<file path="src/rtl/mux4_rr_arbiter_pkg.sv">
// Shared constants and state type for the 4-requester round-robin mux arbiter.
package mux4_rr_arbiter_pkg;

  localparam int unsigned NREQ  = 4;
  localparam int unsigned SEL_W = 2;

  typedef enum logic {
    IDLE  = 1'b0,
    GRANT = 1'b1
  } arb_state_t;

endpackage

</file>
<file path="src/rtl/mux4_rr_arbiter_if.sv">
// Requester/consumer bundle around the arbiter: requests, data words, grant/select and output port.
interface mux4_rr_arbiter_if
  import mux4_rr_arbiter_pkg::*;
#(
  parameter int unsigned DW = 9
) ();

  logic [NREQ-1:0]  req;
  logic [DW-1:0]    d0;
  logic [DW-1:0]    d1;
  logic [DW-1:0]    d2;
  logic [DW-1:0]    d3;
  logic [NREQ-1:0]  grant;
  logic [SEL_W-1:0] sel;
  logic             out_valid;
  logic [DW-1:0]    out_data;
  logic             out_ready;

  modport master (
    input  req, d0, d1, d2, d3, out_ready,
    output grant, sel, out_valid, out_data
  );

  modport slave (
    output req, d0, d1, d2, d3, out_ready,
    input  grant, sel, out_valid, out_data
  );

endinterface

</file>
<file path="src/rtl/mux4.sv">
// Team 4:1 select mux; only the selected input reaches y.
module mux4 #(
  parameter int unsigned W = 9
) (
  input  logic [1:0]   sel,
  input  logic [W-1:0] d0,
  input  logic [W-1:0] d1,
  input  logic [W-1:0] d2,
  input  logic [W-1:0] d3,
  output logic [W-1:0] y
);

  always_comb begin
    y = d0;
    case (sel)
      2'd0: y = d0;
      2'd1: y = d1;
      2'd2: y = d2;
      2'd3: y = d3;
      default: y = d0;
    endcase
  end

endmodule

</file>
<file path="src/rtl/mux4_rr_arbiter_rr_pick4.sv">
// Combinational round-robin picker: first requester after last_ptr, wrapping, optionally excluding one index.
module rr_pick4
  import mux4_rr_arbiter_pkg::*;
(
  input  logic [NREQ-1:0]  req,
  input  logic [SEL_W-1:0] last_ptr,
  input  logic             excl_en,
  input  logic [SEL_W-1:0] excl_idx,
  output logic             found,
  output logic [SEL_W-1:0] idx
);

  logic [SEL_W-1:0] cand;

  // Offset NREQ wraps back onto last_ptr itself, so a lone requester can re-win.
  always_comb begin
    found = 1'b0;
    idx   = last_ptr;
    cand  = '0;
    for (int unsigned k = 1; k <= NREQ; k++) begin
      cand = last_ptr + SEL_W'(k);
      if (!found && req[cand] && !(excl_en && (cand == excl_idx))) begin
        found = 1'b1;
        idx   = cand;
      end
    end
  end

endmodule

</file>
<file path="src/rtl/mux4_rr_arbiter.sv">
// Round-robin arbiter for the shared 4:1 mux with a bounded burst per grant and zero-bubble handover.
module mux4_rr_arbiter
  import mux4_rr_arbiter_pkg::*;
#(
  parameter int unsigned DW       = 9,
  parameter int unsigned MAX_HOLD = 4
) (
  input  logic               clk,
  input  logic               rst_n,
  mux4_rr_arbiter_if.master  bus
);

  localparam int unsigned HOLD_W = $clog2(MAX_HOLD + 1);

  arb_state_t        state;
  logic [SEL_W-1:0]  sel_q;
  logic [SEL_W-1:0]  last_ptr;
  logic [NREQ-1:0]   grant_q;
  logic [HOLD_W-1:0] hold_cnt;

  logic              out_valid_c;
  logic              xfer_c;
  logic              drop_c;
  logic              release_c;
  logic              found_c;
  logic [SEL_W-1:0]  pick_ptr_c;
  logic [SEL_W-1:0]  pick_idx_c;
  logic [DW-1:0]     mux_y_c;

  assign out_valid_c = (state == GRANT) && bus.req[sel_q];
  assign xfer_c      = out_valid_c && bus.out_ready;
  assign drop_c      = (state == GRANT) && !bus.req[sel_q];
  assign release_c   = drop_c || (xfer_c && (hold_cnt == HOLD_W'(MAX_HOLD - 1)));

  // On release the pointer advances to the releasing owner before the next pick.
  assign pick_ptr_c  = release_c ? sel_q : last_ptr;

  rr_pick4 u_pick (
    .req      (bus.req),
    .last_ptr (pick_ptr_c),
    .excl_en  (drop_c),
    .excl_idx (sel_q),
    .found    (found_c),
    .idx      (pick_idx_c)
  );

  mux4 #(.W(DW)) u_mux (
    .sel (sel_q),
    .d0  (bus.d0),
    .d1  (bus.d1),
    .d2  (bus.d2),
    .d3  (bus.d3),
    .y   (mux_y_c)
  );

  assign bus.grant     = grant_q;
  assign bus.sel       = sel_q;
  assign bus.out_valid = out_valid_c;
  assign bus.out_data  = mux_y_c;

  always_ff @(posedge clk or negedge rst_n) begin
    if (!rst_n) begin
      state    <= IDLE;
      sel_q    <= '0;
      grant_q  <= '0;
      hold_cnt <= '0;
      last_ptr <= SEL_W'(NREQ - 1);
    end else begin
      case (state)
        IDLE: begin
          if (found_c) begin
            state    <= GRANT;
            sel_q    <= pick_idx_c;
            grant_q  <= NREQ'(1) << pick_idx_c;
            hold_cnt <= '0;
          end
        end
        GRANT: begin
          if (release_c) begin
            last_ptr <= sel_q;
            hold_cnt <= '0;
            if (found_c) begin
              sel_q   <= pick_idx_c;
              grant_q <= NREQ'(1) << pick_idx_c;
            end else begin
              state   <= IDLE;
              grant_q <= '0;
            end
          end else if (xfer_c) begin
            hold_cnt <= hold_cnt + HOLD_W'(1);
          end
        end
      endcase
    end
  end

endmodule

</file>
<file path="src/flat_wrapper.sv">
// flat-port wrapper written by rule: the top's interface ports become plain ports
module mux4_rr_arbiter_flat import mux4_rr_arbiter_pkg::*;
#(
  parameter int unsigned DW       = 9,
  parameter int unsigned MAX_HOLD = 4
)
  (clk, rst_n, bus_req, bus_d0, bus_d1, bus_d2, bus_d3, bus_out_ready, bus_grant, bus_sel, bus_out_valid, bus_out_data);
  mux4_rr_arbiter_if #(.DW(DW)) bus_i ();
  input  logic clk;
  input  logic rst_n;
  input wire logic [$bits(bus_i.req)-1:0] bus_req;
  input wire logic [$bits(bus_i.d0)-1:0] bus_d0;
  input wire logic [$bits(bus_i.d1)-1:0] bus_d1;
  input wire logic [$bits(bus_i.d2)-1:0] bus_d2;
  input wire logic [$bits(bus_i.d3)-1:0] bus_d3;
  input wire logic [$bits(bus_i.out_ready)-1:0] bus_out_ready;
  output wire logic [$bits(bus_i.grant)-1:0] bus_grant;
  output wire logic [$bits(bus_i.sel)-1:0] bus_sel;
  output wire logic [$bits(bus_i.out_valid)-1:0] bus_out_valid;
  output wire logic [$bits(bus_i.out_data)-1:0] bus_out_data;
  assign bus_i.req = bus_req;
  assign bus_i.d0 = bus_d0;
  assign bus_i.d1 = bus_d1;
  assign bus_i.d2 = bus_d2;
  assign bus_i.d3 = bus_d3;
  assign bus_i.out_ready = bus_out_ready;
  assign bus_grant = bus_i.grant;
  assign bus_sel = bus_i.sel;
  assign bus_out_valid = bus_i.out_valid;
  assign bus_out_data = bus_i.out_data;
  mux4_rr_arbiter #(.DW(DW), .MAX_HOLD(MAX_HOLD)) u_core (.clk(clk), .rst_n(rst_n), .bus(bus_i));
endmodule
</file>
<file path="config.mk">
export PLATFORM = ihp-sg13g2
export DESIGN_NAME = mux4_rr_arbiter_flat
export DESIGN_NICKNAME = d
export VERILOG_FILES = /design/src/rtl/mux4_rr_arbiter_pkg.sv /design/src/rtl/mux4_rr_arbiter_if.sv /design/src/rtl/mux4.sv /design/src/rtl/mux4_rr_arbiter_rr_pick4.sv /design/src/rtl/mux4_rr_arbiter.sv /design/src/flat_wrapper.sv
export SDC_FILE = /design/constraint.sdc
export NUM_CORES = 1
export LEC_CHECK = 0
export BUFFER_PORTS_ARGS = -buffer_cell sg13g2_buf_2
export CAP_MARGIN = 20
export CORE_ASPECT_RATIO = 0.75
export CORE_UTILIZATION = 25
export DETAILED_ROUTE_END_ITERATION = 8
export GPL_TIMING_DRIVEN = 1
export PLACE_DENSITY_LB_ADDON = 0.3
export SLEW_MARGIN = 20
export SYNTH_ARGS = -nofsm -noshare
export SYNTH_HDL_FRONTEND = slang
export SYNTH_SLANG_ARGS = --single-unit
</file>
<file path="constraint.sdc">
create_clock -name clk -period 1.6 [get_ports clk]
set_input_delay 0.32 -clock clk [delete_from_list [all_inputs] [get_ports clk]]
set_output_delay 0.32 -clock clk [all_outputs]
set_load 0.005 [all_outputs]
</file>
==> results of run 1 <==
## area by class of cell
| type | instances | area (um2) | area share, % |
|---|---|---|---|
| multi-input combinational | 73 | 967 | 41.8 |
| timing repair buffer | 78 | 677 | 29.3 |
| sequential | 12 | 591 | 25.6 |
| clock buffer | 3 | 43.5 | 1.88 |
| inverter | 6 | 32.7 | 1.41 |
## what timing repair did
action / in CTS / in global routing
cloned: 0 / 0
setup buffers: 3 / 0
setup endpoints to repair: 2 / 13
gates resized for setup: 0 / 4
pin swaps: 1 / 2
## cells by family after synthesis
group / after synthesis / synth area share (%)
compound gates: 21 / 12.8
buf+inv: 10 / 3.92
flops: 12 / 36.3
mux: 14 / 26.8
simple gates: 38 / 20.2
## cells in the final DEF (no fill, tap or decap)
cell type	count
nor2_1	9
nor3_1	2
buf_1	17
a21o_1	1
nor2b_1	2
and2_1	1
or2_1	3
nand2b_1	1
nor3_2	1
o21ai_1	14
and3_1	3
buf_2	61
dfrbpq_1	10
nand3_1	3
a21oi_1	3
dfrbpq_2	2
inv_1	6
nor4_1	1
nand2_1	12
mux2_1	5
a22oi_1	1
a221oi_1	2
buf_4	3
mux4_1	9
## state kept, by name, summed over array words and instances, names as in the netlist
name / count
u_core.bus.grant: 4
u_core.hold_cnt: 3
u_core.last_ptr: 2
u_core.bus.sel: 2
u_core.state: 1
## stage by stage
step / power, mW / setup slack (ns) / cells
3_5_place_dp: 1.52 / -0.0964 / 166
3_3_place_gp: 1.50 / 0.00351 / 166
6_report: 1.67 / 0.112 / 172
4_1_cts: 1.67 / 0.0387 / 172
2_1_floorplan: 1.19 / 0.208 / 95
5_1_grt: 1.77 / -0.00482 / 172
## critical path: stages (launching register included)
cell and delay, ns:
dfrbpq_2 0.21, mux2_1 0.18, mux2_1 0.14, a221oi_1 0.17, buf_2 0.14, mux2_1 0.16, a221oi_1 0.14, nand2b_1 0.12
o21ai_1 0.09
## path summary, 6_finish.rpt
kind	from	endpoint
max in group asynchronous	rst_n	u_core.hold_cnt[2]$_DFFE_PN0P_
min in group asynchronous	rst_n	u_core.bus.grant[2]$_DFFE_PN0P_
worst max-delay path	u_core.bus.sel[0]$_DFFE_PN0P_	u_core.bus.grant[1]$_DFFE_PN0P_
worst min register to register	u_core.bus.grant[3]$_DFFE_PN0P_	u_core.bus.grant[3]$_DFFE_PN0P_
worst max register to register	u_core.bus.sel[0]$_DFFE_PN0P_	u_core.bus.grant[1]$_DFFE_PN0P_
worst min-delay path	u_core.bus.grant[3]$_DFFE_PN0P_	u_core.bus.grant[3]$_DFFE_PN0P_
## routing by layer
| layer | wire, um | GRT usage (%) | part of all wire, % |
|---|---|---|---|
| Metal2 | 2690 | 12.2 | 57 |
| Metal5 | 0 | 0 | 0 |
| Metal3 | 2020 | 7.87 | 43 |
| Metal4 | 2 | 0 | 0.042 |
## power by group through the flow
stage               clock network [mW]  logic [mW]  registers [mW]
floorplan                            0       0.598           0.596
global placement                     0       0.883           0.617
detailed placement                   0       0.900           0.618
CTS                              0.136       0.920           0.613
global route                     0.149       0.996           0.629
finish                           0.132       0.917           0.617
==> flow_metrics.env, run 1 <==
export IMPL_numPortBuffers=58
export IMPL_fmax_mhz=672
export IMPL_status="finished clean"
export IMPL_whs_ns=0.287
export IMPL_netlist_area_leader_share_pct=36.3
export IMPL_hold_viol=0
export IMPL_layout_drive_gt1_share_pct=39.0
export IMPL_power_switching_uw=510
export IMPL_place_congestion=0.482
export IMPL_fillers=421
export IMPL_cp_arrival_ns=1.53
export IMPL_cts_buffers=3
export IMPL_clockPowerShare_pct=7.9
export IMPL_yosys_top_cells_count="o21ai_1, dfrbpq_1, nand2_1"
export IMPL_syn_to_final_growth_pct=42.8
export IMPL_chipHeight_um=105
export IMPL_critPathKind="reg -> reg"
export IMPL_dp_hpwl_um=4120
export IMPL_maxCapViolations=0
export IMPL_finish_utilization_pct=36.7
export IMPL_ys_ff_latch=12
export IMPL_power_frac_comb_pct=55.0
export IMPL_critPathLaunchType="flip-flop"
export IMPL_p_per_area_nw_per_um2=721
export IMPL_clock_skew_ns=0.00240
export IMPL_drtAntennaViolNets=0
export IMPL_yosysMostFrequentCell="o21ai_1"
export IMPL_crit_required_ns=1.64
export IMPL_firstDrtPassIters=4
export IMPL_postCtsHoldBufs=0
export IMPL_p_leak_nw=260
export IMPL_grt_ovfl_total=0
export IMPL_vias=973
export IMPL_reg2reg_slack_ns=0.11
export IMPL_min_period_ns=1.49
export IMPL_drcViolationCount=0
export IMPL_start_util_pct=25.7
export IMPL_p_sw_share_pct=30.6
export IMPL_cts_htree_levels=1
export IMPL_min_path_type="reg -> reg"
export IMPL_design_area_um2=2310
export IMPL_slew_violations=0
export IMPL_tap_cells=0
export IMPL_fin_setup_tns_ns=0
export IMPL_seq_area_frac_synth_pct=36.3
export IMPL_nNetsFinal=217
export IMPL_cts_sinks=12
export IMPL_die_width_um=128
export IMPL_syn_inst=95
export IMPL_post_dp_cell_area_um2=2240
export IMPL_drtIter0Drc=57
export IMPL_rsz0062_at_grt="true"
export IMPL_tritoncts="done"
export IMPL_yosysUniqueCellTypes=22
export IMPL_syn_num_nets=138
export IMPL_antenna_found_initial=0
export IMPL_viasPerCell=5.66
export IMPL_peakVddDrop_uv=5820
export IMPL_grt_max_degree=9
export IMPL_cp_end_kind="flip-flop"
export IMPL_p_int_mw=1.16
export IMPL_period_share_pct=93.0
export IMPL_ctsRootBufferMaster="buf_4"
export IMPL_wl_um=4720
export IMPL_drv_fanout=0
export IMPL_io_pins=59
export IMPL_hold_depth=2
export IMPL_rows=18
export IMPL_setup_viol=0
export IMPL_grt_pass1_vias=1094
export IMPL_insertion_delay_ns=0.17
export IMPL_synthTopCellsByArea="dfrbpq_1, mux4_1, o21ai_1"
export IMPL_crit_fanout=4
export IMPL_worstMarginPinSlew_ns=0.247
export IMPL_synth_top_area_cell="dfrbpq_1"
export IMPL_grt_pass1_wl_um=7080
export IMPL_antennaDiodeCount=0
export IMPL_mappedNetlistArea_um2=1620
export IMPL_core_area_um2=6300
export IMPL_synth_avg_cell_area_um2=17.0
export IMPL_routedWlPerCell_um=27.4
export IMPL_clk_path_buf_depth=2
export IMPL_dieArea_um2=13400
export IMPL_clkSlewWorstSetupHoldPaths_ns=0.05
export IMPL_slew_headroom_pct=90.1
export IMPL_reg2regPathDepth=8
export IMPL_synth_warnings=1
export IMPL_synthFlopType="dfrbpq_1"
export IMPL_track_usage_pct=4.90
export IMPL_pwr_share_seq_pct=37.0
Power figures use the tool's default switching activity.
==> inputs of run 2 (changes only) <==
- CORE_ASPECT_RATIO: 0.75 -> not set
- CORE_UTILIZATION: 25 -> 33
==> flow_metrics.env, run 2 (synthesis gave the netlist of run 1 again) <==
export IMPL_syn_to_final_growth_pct=38.2
export IMPL_firstDrtPassIters=4
export IMPL_dieArea_um2=11000
export IMPL_post_dp_cell_area_um2=2180
export IMPL_top_layer_used="Metal4"
export IMPL_cp_arrival_ns=1.54
export IMPL_start_util_pct=34.2
export IMPL_setup_viol=0
export IMPL_design_area_um2=2240
export IMPL_power_total_mw=1.63
export IMPL_power_frac_comb_pct=54.2
export IMPL_routedWlPerCell_um=26.9
export IMPL_fillers=288
export IMPL_worstPathCellList="mux2_1 > mux2_1 > a221oi_1 > buf_2 > mux2_1 > a221oi_1 > nand2b_1 > o21ai_1"
export IMPL_largest_reg_flops=4
export IMPL_insertion_delay_ns=0.18
export IMPL_grt_ovfl_total=0
export IMPL_tritoncts="done"
export IMPL_tap_cells=0
export IMPL_slew_violations=0
export IMPL_drtIter0Drc=62
export IMPL_numPortBuffers=58
export IMPL_layout_commonest_cell="buf_2"
export IMPL_nNetsFinal=207
export IMPL_path_buf_inv=1
export IMPL_drcViolationCount=0
export IMPL_cts_buffers=3
export IMPL_grt_pass1_wl_um=6930
export IMPL_whs_ns=0.294
export IMPL_clockPowerShare_pct=8.2
export IMPL_drt_metal2_wl_um=2150
export IMPL_fmax_mhz=669
export IMPL_cp_end_kind="flip-flop"
export IMPL_clock_skew_ns=0.00442
export IMPL_power_switching_uw=501
export IMPL_critPathLaunchType="flip-flop"
export IMPL_critical_path_top_delay_family="multiplexers"
export IMPL_fin_setup_tns_ns=0
export IMPL_critical_path_most_common_cell="mux2_1"
export IMPL_pwr_share_seq_pct=37.6
export IMPL_critPathKind="reg -> reg"
export IMPL_antenna_found_initial=0
export IMPL_drv_fanout=0
export IMPL_slowest_stage="dfrbpq_2"
export IMPL_crit_fanout=6
export IMPL_rows=18
export IMPL_drtAntennaViolNets=0
export IMPL_wl_metal4_um=58
export IMPL_clk_path_buf_depth=2
export IMPL_period_share_pct=93.4
export IMPL_min_period_ns=1.49
export IMPL_vias=922
export IMPL_clkSlewWorstSetupHoldPaths_ns=0.04
export IMPL_io_pins=59
export IMPL_status="finished clean"
export IMPL_most_common_layout_cells="buf_2, o21ai_1, nand2_1"
export IMPL_cts_htree_levels=1
export IMPL_maxCapViolations=0
export IMPL_crit_required_ns=1.65
export IMPL_p_sw_share_pct=30.6
export IMPL_die_width_um=105
export IMPL_grt_pass1_vias=1037
export IMPL_slowest_delay_ns=0.22
export IMPL_p_per_area_nw_per_um2=730
export IMPL_postCtsHoldBufs=0
export IMPL_track_usage_pct=5.79
export IMPL_route_metal3_wl_um=2150
export IMPL_slew_headroom_pct=88.3
export IMPL_rsz0062_at_grt="false"
export IMPL_p_int_mw=1.13
export IMPL_core_area_um2=4740
export IMPL_chipHeight_um=105
export IMPL_place_congestion=0.652
export IMPL_layout_drive_gt1_share_pct=40.7
export IMPL_ctsRootBufferMaster="buf_4"
export IMPL_p_leak_nw=169
export IMPL_antennaDiodeCount=0
export IMPL_wl_um=4360
export IMPL_worstMarginPinSlew_ns=0.294
export IMPL_dp_hpwl_um=3760
export IMPL_min_path_type="reg -> reg"
export IMPL_cts_sinks=12
export IMPL_peakVddDrop_uv=4790
export IMPL_hold_viol=0
export IMPL_viasPerCell=5.69
export IMPL_grt_max_degree=9
run 2: stage by stage:
step,util [%],cells,setup WS [ns]
3_5_place_dp,45.9,157,0.00296
5_1_grt,47.2,162,0.0203
3_3_place_gp,45.9,157,0.0311
4_1_cts,46.9,160,0.0920
2_1_floorplan,-,95,0.208
6_report,47.2,162,0.105
run 2: repair_timing:
item,CTS,global route
setup endpoints to repair,3,2
cloned,0,0
pin swaps,0,0
gates resized for setup,1,1
setup buffers,0,2
run 2: layout make-up:
class | instances | area (um2) | area share (%)
Clock buffer | 3 | 43.5 | 1.95
Inverter | 6 | 32.7 | 1.46
Multi-Input combinational cell | 73 | 967 | 43.2
Sequential cell | 12 | 590 | 26.4
Timing Repair Buffer | 68 | 604 | 27.0
run 2: power by group through the flow:
stage          sequential (mW)  combinational (mW)  clock (mW)
2_1_floorplan            0.596               0.598           0
3_3_place_gp             0.615               0.855           0
3_5_place_dp             0.617               0.871           0
4_1_cts                  0.612               0.874       0.139
5_1_grt                  0.626               0.969       0.149
6_report                 0.614               0.886       0.134
run 2: worst reg2reg max path, delay by kind of cell (launching register included):
kind | cells | stage delay [ns]
multiplexers | 3 | 0.50
AO/OA/AOI/OAI | 3 | 0.39
flip-flops | 1 | 0.22
buffers and inverters | 1 | 0.14
AND/OR/NAND/NOR | 1 | 0.12
run 2: layer usage:
metal,vias to the layer above,GRT usage (%)
Metal4,0,0
Metal2,401,13.3
Metal5,-,0
Metal1,503,-
Metal3,18,10.2
run 2: final timing paths:
check | slack, ns | cells past startpoint | to | start
max in group asynchronous | 0.96 | 2 | u_core.bus.sel[1]$_DFFE_PN0P_ | rst_n
worst min register to register | 0.29 | 2 | u_core.bus.grant[0]$_DFFE_PN0P_ | u_core.bus.grant[0]$_DFFE_PN0P_
min in group asynchronous | 0.35 | 1 | u_core.hold_cnt[2]$_DFFE_PN0P_ | rst_n
worst max register to register | 0.11 | 8 | u_core.bus.grant[1]$_DFFE_PN0P_ | u_core.bus.sel[0]$_DFFE_PN0P_
worst min-delay path | 0.29 | 2 | u_core.bus.grant[0]$_DFFE_PN0P_ | u_core.bus.grant[0]$_DFFE_PN0P_
worst max-delay path | 0.11 | 8 | u_core.bus.grant[1]$_DFFE_PN0P_ | u_core.bus.sel[0]$_DFFE_PN0P_
==> inputs of run 3 (changes only) <==
- GPL_TIMING_DRIVEN: 1 -> not set
- clock period: 1.6 -> 1.5 ns (I/O delays scaled with it)
==> flow_metrics.env, run 3 (synthesis gave the netlist of run 1 again) <==
export IMPL_cts_htree_levels=1
export IMPL_drtAntennaViolNets=0
export IMPL_wl_um=4500
export IMPL_period_share_pct=93.9
export IMPL_fin_setup_tns_ns=0
export IMPL_peakVddDrop_uv=8320
export IMPL_status="finished clean"
export IMPL_dieArea_um2=11000
export IMPL_crit_required_ns=1.20
export IMPL_antennaDiodeCount=0
export IMPL_ctsRootBufferMaster="buf_4"
export IMPL_slew_violations=0
export IMPL_layout_drive_gt1_share_pct=37.9
export IMPL_hold_depth=2
export IMPL_setup_slack_ns=0.0917
export IMPL_min_path_type="reg -> reg"
export IMPL_numPortBuffers=58
export IMPL_grt_max_degree=9
export IMPL_hold_viol=0
export IMPL_r2r_end="u_core.bus.grant[0]$_DFFE_PN0P_"
export IMPL_grt_ovfl_total=0
export IMPL_fmax_mhz=710
export IMPL_dp_hpwl_um=3910
export IMPL_min_from="u_core.bus.grant[1]$_DFFE_PN0P_"
export IMPL_postCtsHoldBufs=0
export IMPL_critPathKind="reg -> out"
export IMPL_tritoncts="done"
export IMPL_drt_metal2_wl_um=2260
export IMPL_syn_to_final_growth_pct=43.9
export IMPL_holdPathEnd="u_core.bus.grant[1]$_DFFE_PN0P_"
export IMPL_viasPerCell=5.46
export IMPL_cp_arrival_ns=1.11
export IMPL_drv_fanout=0
export IMPL_drtIter0Drc=38
export IMPL_routedWlPerCell_um=25.9
export IMPL_nNetsFinal=219
export IMPL_reg2regPathDepth=8
export IMPL_rsz0062_at_grt="true"
export IMPL_cp_end_kind="primary output"
export IMPL_grt_pass1_vias=1015
export IMPL_rows=18
export IMPL_p_leak_nw=163
export IMPL_min_period_ns=1.41
export IMPL_p_per_area_nw_per_um2=752
export IMPL_place_congestion=0.649
export IMPL_drcViolationCount=0
export IMPL_route_metal3_wl_um=2210
export IMPL_track_usage_pct=5.81
export IMPL_clock_skew_ns=0.00180
export IMPL_start_util_pct=34.2
export IMPL_die_width_um=105
export IMPL_core_area_um2=4740
export IMPL_setup_viol=0
export IMPL_io_pins=59
export IMPL_worstReg2RegStart="u_core.bus.sel[0]$_DFFE_PN0P_"
export IMPL_clkSlewWorstSetupHoldPaths_ns=0.04
export IMPL_antenna_found_initial=0
export IMPL_chipHeight_um=105
export IMPL_slew_headroom_pct=90.6
export IMPL_tap_cells=0
export IMPL_fillers=286
export IMPL_insertion_delay_ns=0.17
export IMPL_most_common_layout_cells="buf_2, buf_1, o21ai_1"
export IMPL_reg2reg_slack_ns=0.10
export IMPL_place_ws_ns=-0.0219
export IMPL_clk_path_buf_depth=2
export IMPL_vias=950
export IMPL_layout_commonest_cell="buf_2"
export IMPL_critPathLaunchType="flip-flop"
export IMPL_largest_reg_flops=4
export IMPL_maxCapViolations=0
export IMPL_grt_pass1_wl_um=6940
export IMPL_cts_sinks=12
export IMPL_wl_metal4_um=29
export IMPL_worstMarginPinSlew_ns=0.236
export IMPL_firstDrtPassIters=4
export IMPL_crit_fanout=6
export IMPL_cts_buffers=3
## run 3: cell types whose count changed in the layout (fill, tap and decap cells not counted)
cell,change
buf_1,+12
buf_2,-1
buf_4,+1
## run 3: power by group
part / total [mW] / internal, mW / switching, mW
Combinational: 0.960 / 0.560 / 0.401
Sequential: 0.652 / 0.593 / 0.0587
Clock: 0.139 / 0.0736 / 0.0652
Total: 1.75 / 1.23 / 0.525
## run 3: metrics by stage
stage | util, % | instances | power [mW] | cell area, um2 | hold WS (ns)
4_1_cts | 48.3 | 169 | 1.74 | 2290 | 0.293
3_5_place_dp | 47.3 | 166 | 1.61 | 2240 | 0.282
5_1_grt | 49.2 | 174 | 1.86 | 2330 | 0.309
3_3_place_gp | 47.3 | 166 | 1.59 | 2240 | 0.279
2_1_floorplan | - | 95 | 1.27 | 1620 | 0.270
6_report | 49.2 | 174 | 1.75 | 2330 | 0.288
## run 3: final cells by class
cell class | instances | area (um2) | area share [%]
Timing Repair Buffer | 80 | 697 | 29.9
Multi-Input combinational cell | 73 | 967 | 41.5
Clock buffer | 3 | 43.5 | 1.87
Sequential cell | 12 | 590 | 25.3
Inverter | 6 | 32.7 | 1.40
## run 3: routing by layer
layer	track usage (%)	part of all wire, %
Metal4	0	0.64
Metal3	9.62	49
Metal5	0	0
Metal2	14.2	50
## run 3: how the worst max path moves through the flow
stage	end	start	cells after the start	slack (ns)
2_1_floorplan	u_core.bus.grant[0]$_DFFE_PN0P_	bus_req[2]	8	0.13
3_3_place_gp	u_core.bus.grant[1]$_DFFE_PN0P_	bus_req[3]	9	-0.01
3_5_place_dp	u_core.bus.grant[1]$_DFFE_PN0P_	bus_req[1]	9	-0.02
4_1_cts	bus_out_data[0]	u_core.bus.sel[1]$_DFFE_PN0P_	4	0.04
5_1_grt	u_core.bus.grant[0]$_DFFE_PN0P_	u_core.hold_cnt[0]$_DFFE_PN0P_	9	-0.04
6_report	bus_out_data[0]	u_core.bus.sel[1]$_DFFE_PN0P_	4	0.09
## run 3: worst max-delay path, stage by stage, from the launching register on
cell and delay, ns:
dfrbpq_1 0.26, buf_2 0.18, buf_4 0.17, mux4_1 0.24, buf_2 0.08
## run 3: timing repair
action	CTS	global route
endpoints found under the hold margin	0	0
gates resized for setup	1	2
endpoints found under the setup margin	6	12
setup buffers	0	5
pin swaps	0	3
